==> config.mk <==
export PLATFORM = asap7
export DESIGN_NAME = spi_cfg_sequencer
export DESIGN_NICKNAME = d
export VERILOG_FILES = /design/src/rtl/spi_cfg_pkg.sv /design/src/rtl/spi_cfg_rom.sv /design/src/rtl/spi_cfg_sequencer.sv
export SDC_FILE = /design/constraint.sdc
export NUM_CORES = 1
export LEC_CHECK = 0
export BUFFER_PORTS_ARGS = -buffer_cell BUFx2_ASAP7_75t_R
export CORE_MARGIN = 1
export CORE_UTILIZATION = 57
export CORNER = TC
export DETAILED_ROUTE_END_ITERATION = 10
export PLACE_DENSITY = 0.82
export SLEW_MARGIN = 10
export SYNTH_ARGS = -nofsm -noshare
export SYNTH_HDL_FRONTEND = slang
export SYNTH_SLANG_ARGS = --single-unit
==> constraint.sdc <==
# times in ps, capacitances in fF
create_clock -name sys_clk -period 430 [get_ports sys_clk]
set_input_delay 43 -clock sys_clk [delete_from_list [all_inputs] [get_ports sys_clk]]
set_output_delay 43 -clock sys_clk [all_outputs]
set_load 1 [all_outputs]
==> src/rtl/spi_cfg_pkg.sv <==
// Shared widths, state encoding and boot-table entry type for the SPI config sequencer.
package spi_cfg_pkg;

  localparam int unsigned ADDR_W = 13;
  localparam int unsigned DATA_W = 8;
  localparam int unsigned IDX_W  = 8;

  typedef enum logic [2:0] {
    ST_WAIT    = 3'd0,
    ST_B_ISSUE = 3'd1,
    ST_B_WAIT  = 3'd2,
    ST_READY   = 3'd3,
    ST_H_WAIT  = 3'd4
  } seq_state_e;

  typedef struct packed {
    logic [ADDR_W-1:0] addr;
    logic [DATA_W-1:0] data;
  } boot_entry_t;

endpackage

==> src/rtl/spi_cfg_rom.sv <==
// ADC power-up register sequence, indexed by boot-table position.
module spi_cfg_rom
  import spi_cfg_pkg::*;
(
  input  logic [IDX_W-1:0] idx,
  output boot_entry_t      entry
);

  // Fixed lookup; entries beyond the table read as a harmless write of 0 to address 0.
  always_comb begin
    entry = '0;
    case (idx)
      8'd0:    entry = '{addr: 13'h000, data: 8'h18}; // interface config: SDO active, MSB first
      8'd1:    entry = '{addr: 13'h008, data: 8'h00}; // power mode: normal operation
      8'd2:    entry = '{addr: 13'h009, data: 8'h01}; // clock: duty-cycle stabilizer on
      8'd3:    entry = '{addr: 13'h00B, data: 8'h00}; // clock divider: divide by 1
      8'd4:    entry = '{addr: 13'h00D, data: 8'h00}; // test pattern off
      8'd5:    entry = '{addr: 13'h010, data: 8'h00}; // offset adjust: none
      8'd6:    entry = '{addr: 13'h014, data: 8'h01}; // output format: two's complement
      8'd7:    entry = '{addr: 13'h015, data: 8'h00}; // output drive: default
      8'd8:    entry = '{addr: 13'h016, data: 8'h00}; // output clock phase: default
      8'd9:    entry = '{addr: 13'h017, data: 8'h00}; // output delay: none
      8'd10:   entry = '{addr: 13'h018, data: 8'h04}; // input span / vref select
      8'd11:   entry = '{addr: 13'h02E, data: 8'h00}; // output assignment
      8'd12:   entry = '{addr: 13'h030, data: 8'h00}; // features: defaults
      8'd13:   entry = '{addr: 13'h03A, data: 8'h00}; // sync control: disabled
      8'd14:   entry = '{addr: 13'h100, data: 8'h00}; // sample rate override off
      8'd15:   entry = '{addr: 13'h0FF, data: 8'h01}; // transfer: commit shadow registers
      default: entry = '0;
    endcase
  end

endmodule

==> src/rtl/spi_cfg_sequencer.sv <==
// Owns the SPI transaction engine: boot-table replay after reset, then shared host access.
module spi_cfg_sequencer
  import spi_cfg_pkg::*;
#(
  parameter int unsigned NUM_CMDS    = 16,
  parameter int unsigned WAIT_CYCLES = 1000,
  parameter int unsigned TIMEOUT     = 4095
) (
  input  logic              sys_clk,
  input  logic              reset_n,
  input  logic              host_req,
  input  logic              host_rw,
  input  logic [ADDR_W-1:0] host_addr,
  input  logic [DATA_W-1:0] host_wdata,
  output logic              host_ack,
  output logic [DATA_W-1:0] host_rdata,
  input  logic              cfg_restart,
  output logic              cfg_done,
  output logic              cfg_err,
  output logic              spi_start,
  output logic              spi_rw,
  output logic [ADDR_W-1:0] spi_addr,
  output logic [DATA_W-1:0] spi_wdata,
  input  logic              spi_busy,
  input  logic              spi_done,
  input  logic [DATA_W-1:0] spi_rdata
);

  localparam int unsigned WAIT_W = $clog2(WAIT_CYCLES + 1);
  localparam int unsigned TMO_W  = $clog2(TIMEOUT + 1);

  localparam logic [IDX_W-1:0]  LAST_IDX  = IDX_W'(NUM_CMDS - 1);
  localparam logic [WAIT_W-1:0] WAIT_LAST = WAIT_W'(WAIT_CYCLES - 1);
  localparam logic [TMO_W-1:0]  TMO_LAST  = TMO_W'(TIMEOUT - 1);

  seq_state_e        state;
  logic [WAIT_W-1:0] wait_ctr;
  logic [TMO_W-1:0]  tmo_ctr;
  logic [IDX_W-1:0]  idx;
  logic              restart_pend;
  boot_entry_t       rom_entry;

  logic tmo_hit_c;
  logic xfer_end_c;
  logic restart_now_c;

  spi_cfg_rom u_rom (
    .idx   (idx),
    .entry (rom_entry)
  );

  // A real spi_done wins over a timeout landing in the same cycle.
  assign tmo_hit_c     = (tmo_ctr == TMO_LAST) && !spi_done;
  assign xfer_end_c    = spi_done || tmo_hit_c;
  assign restart_now_c = restart_pend || cfg_restart;

  // Sequencer FSM with registered engine/host outputs.
  always_ff @(posedge sys_clk) begin
    if (!reset_n) begin
      state        <= ST_WAIT;
      wait_ctr     <= '0;
      tmo_ctr      <= '0;
      idx          <= '0;
      restart_pend <= 1'b0;
      host_ack     <= 1'b0;
      host_rdata   <= '0;
      cfg_done     <= 1'b0;
      cfg_err      <= 1'b0;
      spi_start    <= 1'b0;
      spi_rw       <= 1'b0;
      spi_addr     <= '0;
      spi_wdata    <= '0;
    end else begin
      spi_start <= 1'b0;
      host_ack  <= 1'b0;

      case (state)
        ST_WAIT: begin
          if (wait_ctr == WAIT_LAST) begin
            state <= ST_B_ISSUE;
          end else begin
            wait_ctr <= wait_ctr + 1'b1;
          end
        end

        ST_B_ISSUE: begin
          // A restart here has nothing in flight, so rewind and issue entry 0 next cycle.
          if (restart_now_c) begin
            idx          <= '0;
            restart_pend <= 1'b0;
          end else if (!spi_busy) begin
            spi_start <= 1'b1;
            spi_rw    <= 1'b0;
            spi_addr  <= rom_entry.addr;
            spi_wdata <= rom_entry.data;
            tmo_ctr   <= '0;
            state     <= ST_B_WAIT;
          end
        end

        ST_B_WAIT: begin
          if (cfg_restart) begin
            restart_pend <= 1'b1;
          end
          if (xfer_end_c) begin
            if (tmo_hit_c) begin
              cfg_err <= 1'b1;
            end
            idx <= idx + 1'b1;
            if (restart_now_c) begin
              idx          <= '0;
              restart_pend <= 1'b0;
              state        <= ST_B_ISSUE;
            end else if (idx == LAST_IDX) begin
              cfg_done <= 1'b1;
              state    <= ST_READY;
            end else begin
              state <= ST_B_ISSUE;
            end
          end else begin
            tmo_ctr <= tmo_ctr + 1'b1;
          end
        end

        ST_READY: begin
          // host_ack high means the requester has not yet dropped host_req for the last ack.
          if (restart_now_c) begin
            cfg_done     <= 1'b0;
            idx          <= '0;
            restart_pend <= 1'b0;
            state        <= ST_B_ISSUE;
          end else if (host_req && !host_ack && !spi_busy) begin
            spi_start <= 1'b1;
            spi_rw    <= host_rw;
            spi_addr  <= host_addr;
            spi_wdata <= host_wdata;
            tmo_ctr   <= '0;
            state     <= ST_H_WAIT;
          end
        end

        ST_H_WAIT: begin
          if (cfg_restart) begin
            restart_pend <= 1'b1;
          end
          if (xfer_end_c) begin
            host_ack <= 1'b1;
            if (tmo_hit_c) begin
              cfg_err    <= 1'b1;
              host_rdata <= '0;
            end else if (spi_rw) begin
              host_rdata <= spi_rdata;
            end
            if (restart_now_c) begin
              cfg_done     <= 1'b0;
              idx          <= '0;
              restart_pend <= 1'b0;
              state        <= ST_B_ISSUE;
            end else begin
              state <= ST_READY;
            end
          end else begin
            tmo_ctr <= tmo_ctr + 1'b1;
          end
        end

        default: state <= ST_WAIT;
      endcase
    end
  end

endmodule

==> results of run 1 <==
## routing by layer
layer	track usage	vias to the layer above	wire length [um]
M1	-	1594	-
M3	0.183	178	486
M4	0.0212	67	72
M7	0	-	0
M5	0.0397	0	59
M6	0	0	0
M2	0.196	2062	363
## tightest hold or removal path: cells and delay by family
family	cells	cell delay, ps
buf+inv	1	15
simple gates	1	13
compound gates	1	22
## metrics by stage
step / hold WS [ps] / setup slack, ps
final: 5.06 / 34.3
after global routing: 0.0222 / 23.4
after CTS: 3.39 / 37.3
after detailed placement: 63.5 / 46.8
after global placement: 62.8 / 51.5
after floorplan: 53.4 / 73.0
## layout by cell type (no fill, tap or decap), drive strengths merged
cell type / count
NAND2: 11
AOI22: 1
CKINVDC: 1
OA211: 4
NOR3: 1
XNOR2: 6
AND4: 5
AND5: 1
AO32: 21
AND3: 31
NOR2: 17
OR4: 9
OR2: 8
OR3: 16
XOR2: 11
BUF: 95
AO22: 16
INV: 74
OAI21: 8
AND2: 32
OR5: 5
OA22: 2
OA21: 16
AOI211: 1
AO211: 1
AO21: 25
DFFHQN: 79
AOI21: 6
## worst paths after layout
kind                                    from             to  slack (ps)  cells after the start
worst max-delay path              tmo_ctr[2]       register          34                      8
worst min-delay path            spi_rdata[2]  host_rdata[2]           5                      3
worst max register to register    tmo_ctr[2]       register          34                      8
worst min register to register  spi_addr[12]   spi_addr[12]          62                      2
## repair_timing
action,CTS,global route
endpoints found under the hold margin,9,0
hold buffers,9,0
endpoints found under the setup margin,0,0
## cells in the mapped netlist, types with 4 or more instances
cell type,number,share of area
OR2x2,8,0.013
OR3x1,16,0.026
AO22x1,14,0.034
INVx1,67,0.054
AND2x2,30,0.048
DFFHQNx1,79,0.42
XOR2x2,11,0.032
AOI21x1,6,0.013
OR5x1,5,0.011
NAND2x1,11,0.018
XNOR2x2,6,0.018
OAI21x1,8,0.017
OA211x2,4,0.0085
BUFx2,16,0.021
NOR2x1,17,0.027
OA21x2,16,0.030
AND4x1,5,0.0093
OR4x1,9,0.017
AO32x1,21,0.045
AND3x1,30,0.048
AO21x1,24,0.038
## final cells by class
class / instances / area (sq um) / area share
well taps: 70 / 2.04 / 0.0325
flip-flops and latches: 79 / 23.0 / 0.367
multi-input cells: 254 / 26.6 / 0.423
clock inverters: 5 / 0.700 / 0.0112
clock buffers: 11 / 0.889 / 0.0142
inverters: 70 / 3.24 / 0.0516
repair buffers: 84 / 6.27 / 0.0999
## where the power goes
group / internal, mW / switching [mW] / total, mW / leakage, nW
clock network: 0.0365 / 0.0811 / 0.118 / 1.47
registers: 0.216 / 0.000671 / 0.217 / 17.3
logic: 0.00801 / 0.00699 / 0.0150 / 43.1
total: 0.260 / 0.0887 / 0.349 / 61.8
## cells by family (layout without fill, tap and decap cells)
group	Yosys count	after routing
buffers and inverters	90	170
AO/OA/AOI/OAI	101	101
XOR/XNOR	17	17
AND/OR/NAND/NOR	136	136
flip-flops	79	79
==> summary.md, run 1 <==
| Metric | Value |
|---|---|
| Clock Latency Late Sink | `between 60 and 70 ps` |
| Slew Viols, Final | `0` |
| Async set or reset register ratio after synthesis | `0` |
| Post-synthesis compound-gate area fraction | `0.208` |
| Die Width | `between 10 and 15 um` |
| Vias/cell | `approximately 6.8` |
| Relative slew slack | `0.585` |
| Core Util, Final | `0.683` |
| CP top delay family | `simple AND/OR/NAND/NOR gates` |
| DR vias | `between 3k and 4k` |
| Height of the die | `between 10 and 15 um` |
| Max Root-Sink Buffers | `2` |
| Tcrit/Tclk final | `0.920` |
| CP Class | `reg2reg` |
| Fillers | `486` |
| Adder-cell area share of the yosys netlist | `0` |
| Hold Fails Final Rpt | `0` |
| Setup TNS Final | `0 ps` |
| First-pass GRT wire length | `1640 um` |
| DRC | `0` |
| Routed wire length | `roughly 980 um` |
| Req. time, crit path | `483 ps` |
| Most used cell, CP | `OR5x1` |
| Pleak | `roughly 62 nW` |
| Initial DRC count | `~120` |
| RePlAce Congestion | `slightly above 0.5` |
| GRT Total Usage | `0.0901` |
| Slowest CP cell | `OR5x1` |
| Post-CTS resize count | `0` |
| Syn_nets | `459` |
| Crit path arrival time | `449 ps` |
| Post-synthesis sequential area ratio | `0.421` |
| Critical Path Fanout Max | `14` |
| Vias in the first global route | `between 3k and 4k` |
| I/O Pins | `70` |
| Clock Pin Slew Worst Setup and Hold Paths | `around 41 ps` |
| Maximum clock frequency | `between 2000 and 3000 MHz` |
| Yosys cell types | `37` |
| Num CTS Buffers | `9` |
| Post-DP HPWL | `733 um` |
| Buffers added on ports | `between 60 and 70` |
| Layout net count | `534` |
| Yosys warnings | `1` |
| Post-route ant nets | `0` |
| Share of cells above drive strength 1 | `0.372` |
| Final instance area | `~63 sq um` |
| Power after layout | `between 0.3 and 0.4 mW` |
| FP Rows | `35` |
| CP Capture Type | `register` |
| RSZ-0062 raised after global routing | `no` |
| Drt pass-1 iters | `4` |
| Ant. Diodes | `0` |
| Worst path cell trace | `OR5x1, OR5x1, AO21x2, OA21x2, OAI21x1, INVx3, OR4x1, INVx1` |
| Max Clock Skew | `around 6.5 ps` |
| Root Driver | `BUFx2` |
| H-tree Lvls | `3` |
| Die area | `approximately 140 sq um` |
| Synthesized flop and latch total | `between 70 and 80` |
| Routed len/inst | `roughly 1.7 um` |
| WP buf/inv | `2` |
| CTS tree | `built` |
| Hold Crit Class | `in2reg` |
| Simple-gate share of the synthesized area | `0.228` |
| Mapped Avg Cell Area | `0.129 sq um` |
| Initial Utilization | `0.595` |
| Synth Flop Type | `DFFHQNx1` |
| Worst-margin pin slew | `roughly 130 ps` |
| Gate Count Post-Synth | `423` |
| Maximum VDD drop | `around 2.0 mV` |
| Largest family of logic cells by synthesized area | `simple AND/OR/NAND/NOR gates` |
| Final setup fails | `0` |
| CTS Sinks | `79` |
| Placed Cells | `between 500 and 600` |
| DP Area | `about 60 sq um` |
| Worst setup SP type | `register` |
| Core ar. | `91.9 sq um` |
| P per Cell Area | `5570 nW/um^2` |
| Min cycle time layout | `roughly 400 ps` |
| Largest net degree at the start of global routing | `29` |
| Maxcap violations | `0` |
| Grt total ovfl | `0` |
| Synth-to-Final Area Change | `14.7%` |
| Mapped Area | `54.7 sq um` |
| Non-Filler Instances | `between 500 and 600` |
| Postcts setup bufs | `0` |
| Crit-path max cell delay | `between 70 and 80 ps` |
| Status | `complete, no violations` |
| Xor/xnor share of the synthesized area | `0.0499` |
Power figures use the tool's default switching activity.
==> run 2, diff against run 1 <==
Settings changed: RECOVER_POWER set to 50.
==> summary.md, run 2 (synthesized netlist as in run 1, its figures left out) <==
| Metric | Value |
|---|---|
| Part of the power in the clock network | `0.337 (about the same)` |
| Synth-to-Final Area Change | `14.5%` |
| Die area | `139 sq um (unchanged)` |
| Post-CTS resize count | `0 (unchanged)` |
| CP Class | `reg2reg` |
| Maximum clock frequency | `2520 MHz (-0.16%)` |
| GRT Total Usage | `0.0901 (unchanged)` |
| Worst setup SP type | `register` |
| Ant. Diodes | `0 (unchanged)` |
| Core ar. | `91.9 sq um (unchanged)` |
| Status | `complete, no violations` |
| Setup TNS Final | `0 ps (unchanged)` |
| Crit path arrival time | `450 ps (about the same)` |
| DP Worst Slack | `46.8 ps (unchanged)` |
| RePlAce Congestion | `0.503 (unchanged)` |
| FP Rows | `35 (unchanged)` |
| Non-Filler Instances | `573 (unchanged)` |
| Share of cells above drive strength 1 | `0.370 (-0.00199)` |
| DRC | `0 (unchanged)` |
| RSZ-0062 raised after global routing | `no` |
| Leading cell types in the layout, fill and taps excluded | `BUFx2 (90), DFFHQNx1 (79), INVx1 (67)` |
| Maxcap violations | `0 (unchanged)` |
| Slew Viols, Final | `0 (unchanged)` |
| Post-route ant nets | `0 (unchanged)` |
| Max Clock Skew | `6.38 ps (-0.0838 ps)` |
| Power after layout | `0.349 mW (about the same)` |
| Num CTS Buffers | `9 (unchanged)` |
| Drt pass-1 iters | `4 (unchanged)` |
| Clock Pin Slew Worst Setup and Hold Paths | `41 ps (about the same)` |
| Most common cell after layout, fill and taps aside | `BUFx2` |
| Root Driver | `BUFx2` |
| Min cycle time layout | `396 ps (+0.623 ps)` |
| CTS Sinks | `79 (unchanged)` |
| Final setup fails | `0 (unchanged)` |
| Placed Cells | `548 (unchanged)` |
| Worst-margin pin slew | `131 ps (-1.66 ps)` |
| First-pass GRT wire length | `1640 um (unchanged)` |
| CP Capture Type | `register` |
| Initial DRC count | `122 (+0.83%)` |
| Critical Path Fanout Max | `14 (unchanged)` |
| CTS tree | `built` |
| Relative slew slack | `0.590 (+0.00518)` |
| Clock Latency Late Sink | `67 ps (about the same)` |
| Layout net count | `534 (unchanged)` |
| Initial Utilization | `0.595 (unchanged)` |
| Gate power share | `0.042 (about the same)` |
| Largest net degree at the start of global routing | `29 (unchanged)` |
| Routed len/inst | `1.71 um (+0.10%)` |
| Vias in the first global route | `3759 (unchanged)` |
| Buffers added on ports | `69 (unchanged)` |
| Maximum VDD drop | `2.00 mV (about the same)` |
| Part of the power in registers | `0.620 (about the same)` |
| Routed wire length | `982 um (+0.10%)` |
| Hold Fails Final Rpt | `0 (unchanged)` |
| P per Cell Area | `5570 nW/um^2 (+0.13%)` |
| Max Root-Sink Buffers | `2 (unchanged)` |
| Vias/cell | `6.82 (+0.10%)` |
| Pleak | `61.5 nW (-0.53%)` |
| Sw Ratio | `0.254 (about the same)` |
| Final instance area | `62.6 sq um (-0.19%)` |
| Worst Slack Setup Final | `33.6 ps (-0.623 ps)` |
| Grt total ovfl | `0 (unchanged)` |
| Post-DP HPWL | `733 um (unchanged)` |
| Hold Crit Class | `in2reg` |
| Die Width | `11.8 um (unchanged)` |
| I/O Pins | `70 (unchanged)` |
| H-tree Lvls | `3 (unchanged)` |
| Internal | `0.260 mW (about the same)` |
| Tcrit/Tclk final | `0.922 (+0.00145)` |
| DR vias | `3905 (+0.10%)` |
| Height of the die | `11.8 um (unchanged)` |
| Net Switching | `0.0887 mW (about the same)` |
| Req. time, crit path | `483 ps (about the same)` |
| DP Area | `60.5 sq um (unchanged)` |
[run 2: cell types whose count changed in the layout (fill, tap and decap cells not counted)]
| cell | previous run | this run |
|---|---|---|
| AO21x1 | 24 | 25 |
| AO21x2 | 1 | 0 |
| BUFx2 | 87 | 90 |
| BUFx3 | 5 | 3 |
| BUFx6f | 1 | 0 |
[run 2: cell type report]
cell class,instances,area (sq um)
clock inverters,5,0.700
repair buffers,84,6.17
clock buffers,11,0.889
well taps,70,2.04
flip-flops and latches,79,23.0
fillers,489,29.2
inverters,70,3.24
multi-input cells,254,26.6
[run 2: worst paths after layout]
| path | startpoint | end | slack [ps] | cells past startpoint |
|---|---|---|---|---|
| worst max register to register | tmo_ctr[2] | register | 34 | 8 |
| worst min register to register | spi_addr[12] | spi_addr[12] | 62 | 2 |
| worst max-delay path | tmo_ctr[2] | register | 34 | 8 |
| worst min-delay path | spi_rdata[2] | host_rdata[2] | 5 | 3 |
[run 2: metal layers]
layer	routed length [um]	global-route usage	up-vias
M1	-	-	1594
M2	362	0.196	2053
M3	487	0.183	191
M4	73	0.0212	67
M5	59	0.0397	0
M6	0	0	0
M7	0	0	-
[run 2: metrics by stage]
stage          utilization  hold WS, ps
3_3_place_gp         0.659         62.8
5_1_grt              0.682       0.0222
6_report             0.682         5.08
2_1_floorplan            -         53.4
3_5_place_dp         0.659         63.5
4_1_cts              0.683         3.39
[run 2: power groups by stage]
| stage | clock, mW | sequential (mW) | combinational (mW) |
|---|---|---|---|
| floorplan | 0 | 0.227 | 0.00708 |
| global placement | 0 | 0.227 | 0.0137 |
| detailed placement | 0 | 0.227 | 0.0137 |
| CTS | 0.119 | 0.217 | 0.0151 |
| global route | 0.126 | 0.217 | 0.0157 |
| finish | 0.118 | 0.217 | 0.0148 |
[run 2: worst max-delay path, stage by stage (launching register included)]
cell and delay [ps]:
DFFHQNx1 71, OR5x1 55, OR5x1 71, AO21x1 42, OA21x2 29, OAI21x1 28, INVx3 30, OR4x1 44
INVx1 11
[run 2: repair_timing]
| item | 4_1_cts | 5_1_grt |
|---|---|---|
| hold buffers | 9 | 0 |
| setup endpoints to repair | 0 | 0 |
| setup buffers | 0 | 0 |
| endpoints found under the hold margin | 9 | 0 |
==> run 3, diff against run 2 <==
Settings changed: ABC_AREA set to 1, CORE_UTILIZATION 57 to 58.
==> summary.md, run 3 <==
| Metric | Value |
|---|---|
| Status | `complete, no violations` |
| Routed len/inst | `1.63 um (-4.8%)` |
| Async set or reset register ratio after synthesis | `0 (unchanged)` |
| Req. time, crit path | `480 ps (-3 ps)` |
| Routed wire length | `1100 um (+12%)` |
| Post-CTS resize count | `0 (unchanged)` |
| Synthesized flop and latch total | `79 (unchanged)` |
| DRT M2 WL | `382 um (+5.5%)` |
| Placed Cells | `649 (+18%)` |
| Initial DRC count | `49 (-60%)` |
| Max Root-Sink Buffers | `2 (unchanged)` |
| Root Driver | `BUFx2` |
| Drt pass-1 iters | `4 (unchanged)` |
| Syn_nets | `552 (+20%)` |
| Core ar. | `106 sq um (+15%)` |
| CP Capture Type | `register` |
| Synth Flop Type | `DFFHQNx1` |
| Critical Path Fanout Max | `13 (-1)` |
| DP Worst Slack | `50.0 ps (+3.29 ps)` |
| Synth-to-Final Area Change | `13.3%` |
| Wire length on M3 | `567 um (+16%)` |
| Crit path arrival time | `454 ps (+4 ps)` |
| First-pass GRT wire length | `1780 um (+8.6%)` |
| RSZ-0062 raised after global routing | `no` |
| Post-synthesis sequential area ratio | `0.368 (-0.0529)` |
| CP Class | `reg2reg` |
| Mapped Area | `62.5 sq um (+14%)` |
| Grt total ovfl | `0 (unchanged)` |
| H-tree Lvls | `3 (unchanged)` |
| Yosys warnings | `1 (unchanged)` |
| CTS Hold Bufs | `0 (-9)` |
| Non-Filler Instances | `671 (+17%)` |
| Top post-synthesis cells by count | `INVx1 (91), DFFHQNx1 (79), NAND2x1 (71)` |
| Die Width | `12.4 um (+5.0%)` |
| Leading cell types in the layout, fill and taps excluded | `INVx1 (92), BUFx2 (87), DFFHQNx1 (79)` |
| CTS Sinks | `79 (unchanged)` |
| Tcrit/Tclk final | `0.939 (+0.0176)` |
| Area leader, netlist | `DFFHQNx1` |
| Setup TNS Final | `0 ps (unchanged)` |
| GRT Total Usage | `0.0892 (-0.000926)` |
| Vias/cell | `6.54 (-4.1%)` |
| Height of the die | `12.4 um (+5.0%)` |
| CTS tree | `built` |
| Power after layout | `0.845 mW (+140%)` |
| Maximum VDD drop | `5.07 mV (+150%)` |
| P per Cell Area | `11900 nW/um^2 (+110%)` |
| Synth top area cells | `DFFHQNx1 (37%), NAND2x1 (9.9%), OAI21x1 (7.1%), INVx1 (6.4%), AND3x1 (5.5%)` |
| DR vias | `4385 (+12%)` |
| Hold Fails Final Rpt | `0 (unchanged)` |
| Relative slew slack | `0.449 (-0.141)` |
| Max Clock Skew | `6.54 ps (+0.160 ps)` |
| Mapped Avg Cell Area | `0.121 sq um (-6.3%)` |
| Clock Latency Late Sink | `68 ps (about the same)` |
| Clock Pin Slew Worst Setup and Hold Paths | `39 ps (-2 ps)` |
| Post-route ant nets | `0 (unchanged)` |
| Worst-margin pin slew | `176 ps (+45.2 ps)` |
| Ant. Diodes | `0 (unchanged)` |
| Slew Viols, Final | `0 (unchanged)` |
| Postcts setup bufs | `0 (unchanged)` |
| I/O Pins | `70 (unchanged)` |
| Post-DP HPWL | `838 um (+14%)` |
| Maximum clock frequency | `2480 MHz (-1.9%)` |
| Worst setup SP type | `register` |
| Min cycle time layout | `404 ps (+7.56 ps)` |
| Hold Crit Class | `in2reg` |
| Most common cell after layout, fill and taps aside | `INVx1` |
| Pleak | `62.6 nW (+1.8%)` |
| Share of cells above drive strength 1 | `0.261 (-0.109)` |
| Most frequent cell after synthesis | `INVx1` |
| Largest net degree at the start of global routing | `31 (+6.9%)` |
| Maxcap violations | `0 (unchanged)` |
| Core Util, Final | `0.669 (-0.0126)` |
| Layout net count | `628 (+18%)` |
| DR WL M4 | `78 um (+6.8%)` |
| Gate Count Post-Synth | `516 (+22%)` |
| FP Rows | `38 (+8.6%)` |
| Buffers added on ports | `69 (unchanged)` |
| Num CTS Buffers | `9 (unchanged)` |
| Worst Slack Setup Final | `26.1 ps (-7.56 ps)` |
| Final setup fails | `0 (unchanged)` |
| RePlAce Congestion | `0.563 (+12%)` |
| Yosys cell types | `37 (unchanged)` |
| Die area | `153 sq um (+10%)` |
| Vias in the first global route | `4236 (+13%)` |
| Initial Utilization | `0.591 (-0.00444)` |
| Share of the synthesized area in the top cell type | `0.368 (-0.0529)` |
| DRC | `0 (unchanged)` |
-- run 3: cell types whose count changed after synthesis, sizes merged, moves of 8 or more --
cell and delta:
XOR2 -9, OAI21 +30, NOR2 +28, NAND2 +63, NOR3 +8, AND3 +9, AO22 -15, AOI21 +14
AND2 -17, OR4 -8, INV +25
-- run 3: area by class of cell --
| class | count | area, sq um |
|---|---|---|
| Fill cell | 565 | 35.0 |
| Clock inverter | 1 | 0.0729 |
| Clock buffer | 13 | 1.62 |
| Multi-Input combinational cell | 325 | 33.6 |
| Tap cell | 76 | 2.22 |
| Sequential cell | 79 | 23.0 |
| Timing Repair Buffer | 82 | 6.09 |
| Inverter | 95 | 4.21 |
-- run 3: path summary, 6_finish.rpt --
check	end	from	slack, ps	cells past startpoint
worst min-delay path	spi_wdata[7]	host_wdata[7]	6	4
worst max register to register	restart_pend	state[2]	26	9
worst min register to register	spi_addr[12]	spi_addr[12]	50	1
worst max-delay path	restart_pend	state[2]	26	9
-- run 3: per-stage QoR --
stage                     hold WS (ps)  instance area, sq um
after floorplan                   50.2                  62.5
after global placement            51.4                  68.7
after detailed placement          51.9                  68.7
after CTS                         1.07                  70.4
after global routing            0.0741                  70.8
final                             5.58                  70.8
-- run 3: kinds of logic (layout without fill, tap and decap cells) --
kind of cell | count (synthesis) | in the layout | share of synthesized area
and+or+nand+nor | 206 | 206 | 0.320
AOI/OAI and AO/OA | 116 | 116 | 0.211
xor gates and xnor gates | 3 | 3 | 0.00770
DFF | 79 | 79 | 0.368
buffers and inverters | 112 | 191 | 0.0928
-- run 3: per-layer routing --
metal,track usage,share of wire,vias to the layer above
M7,0,0,-
M6,0,0,0
M5,0.0408,0.060,0
M4,0.0282,0.071,84
M3,0.185,0.52,230
M2,0.182,0.35,2255
M1,-,-,1816
-- run 3: critical path: stages (launching register included) --
cell,delay (ps)
DFFHQNx1,87
INVx1,46
NOR2x2,25
NOR3x2,26
OR4x1,53
NOR2x2,16
BUFx2,42
INVx1,35
OR3x1,38
AOI21x1,13
-- run 3: power breakdown --
part	switching (mW)	internal (mW)	leakage (nW)
clock network	0.0730	0.0685	2.16
logic	0.269	0.145	43.1
registers	0.0235	0.266	17.4
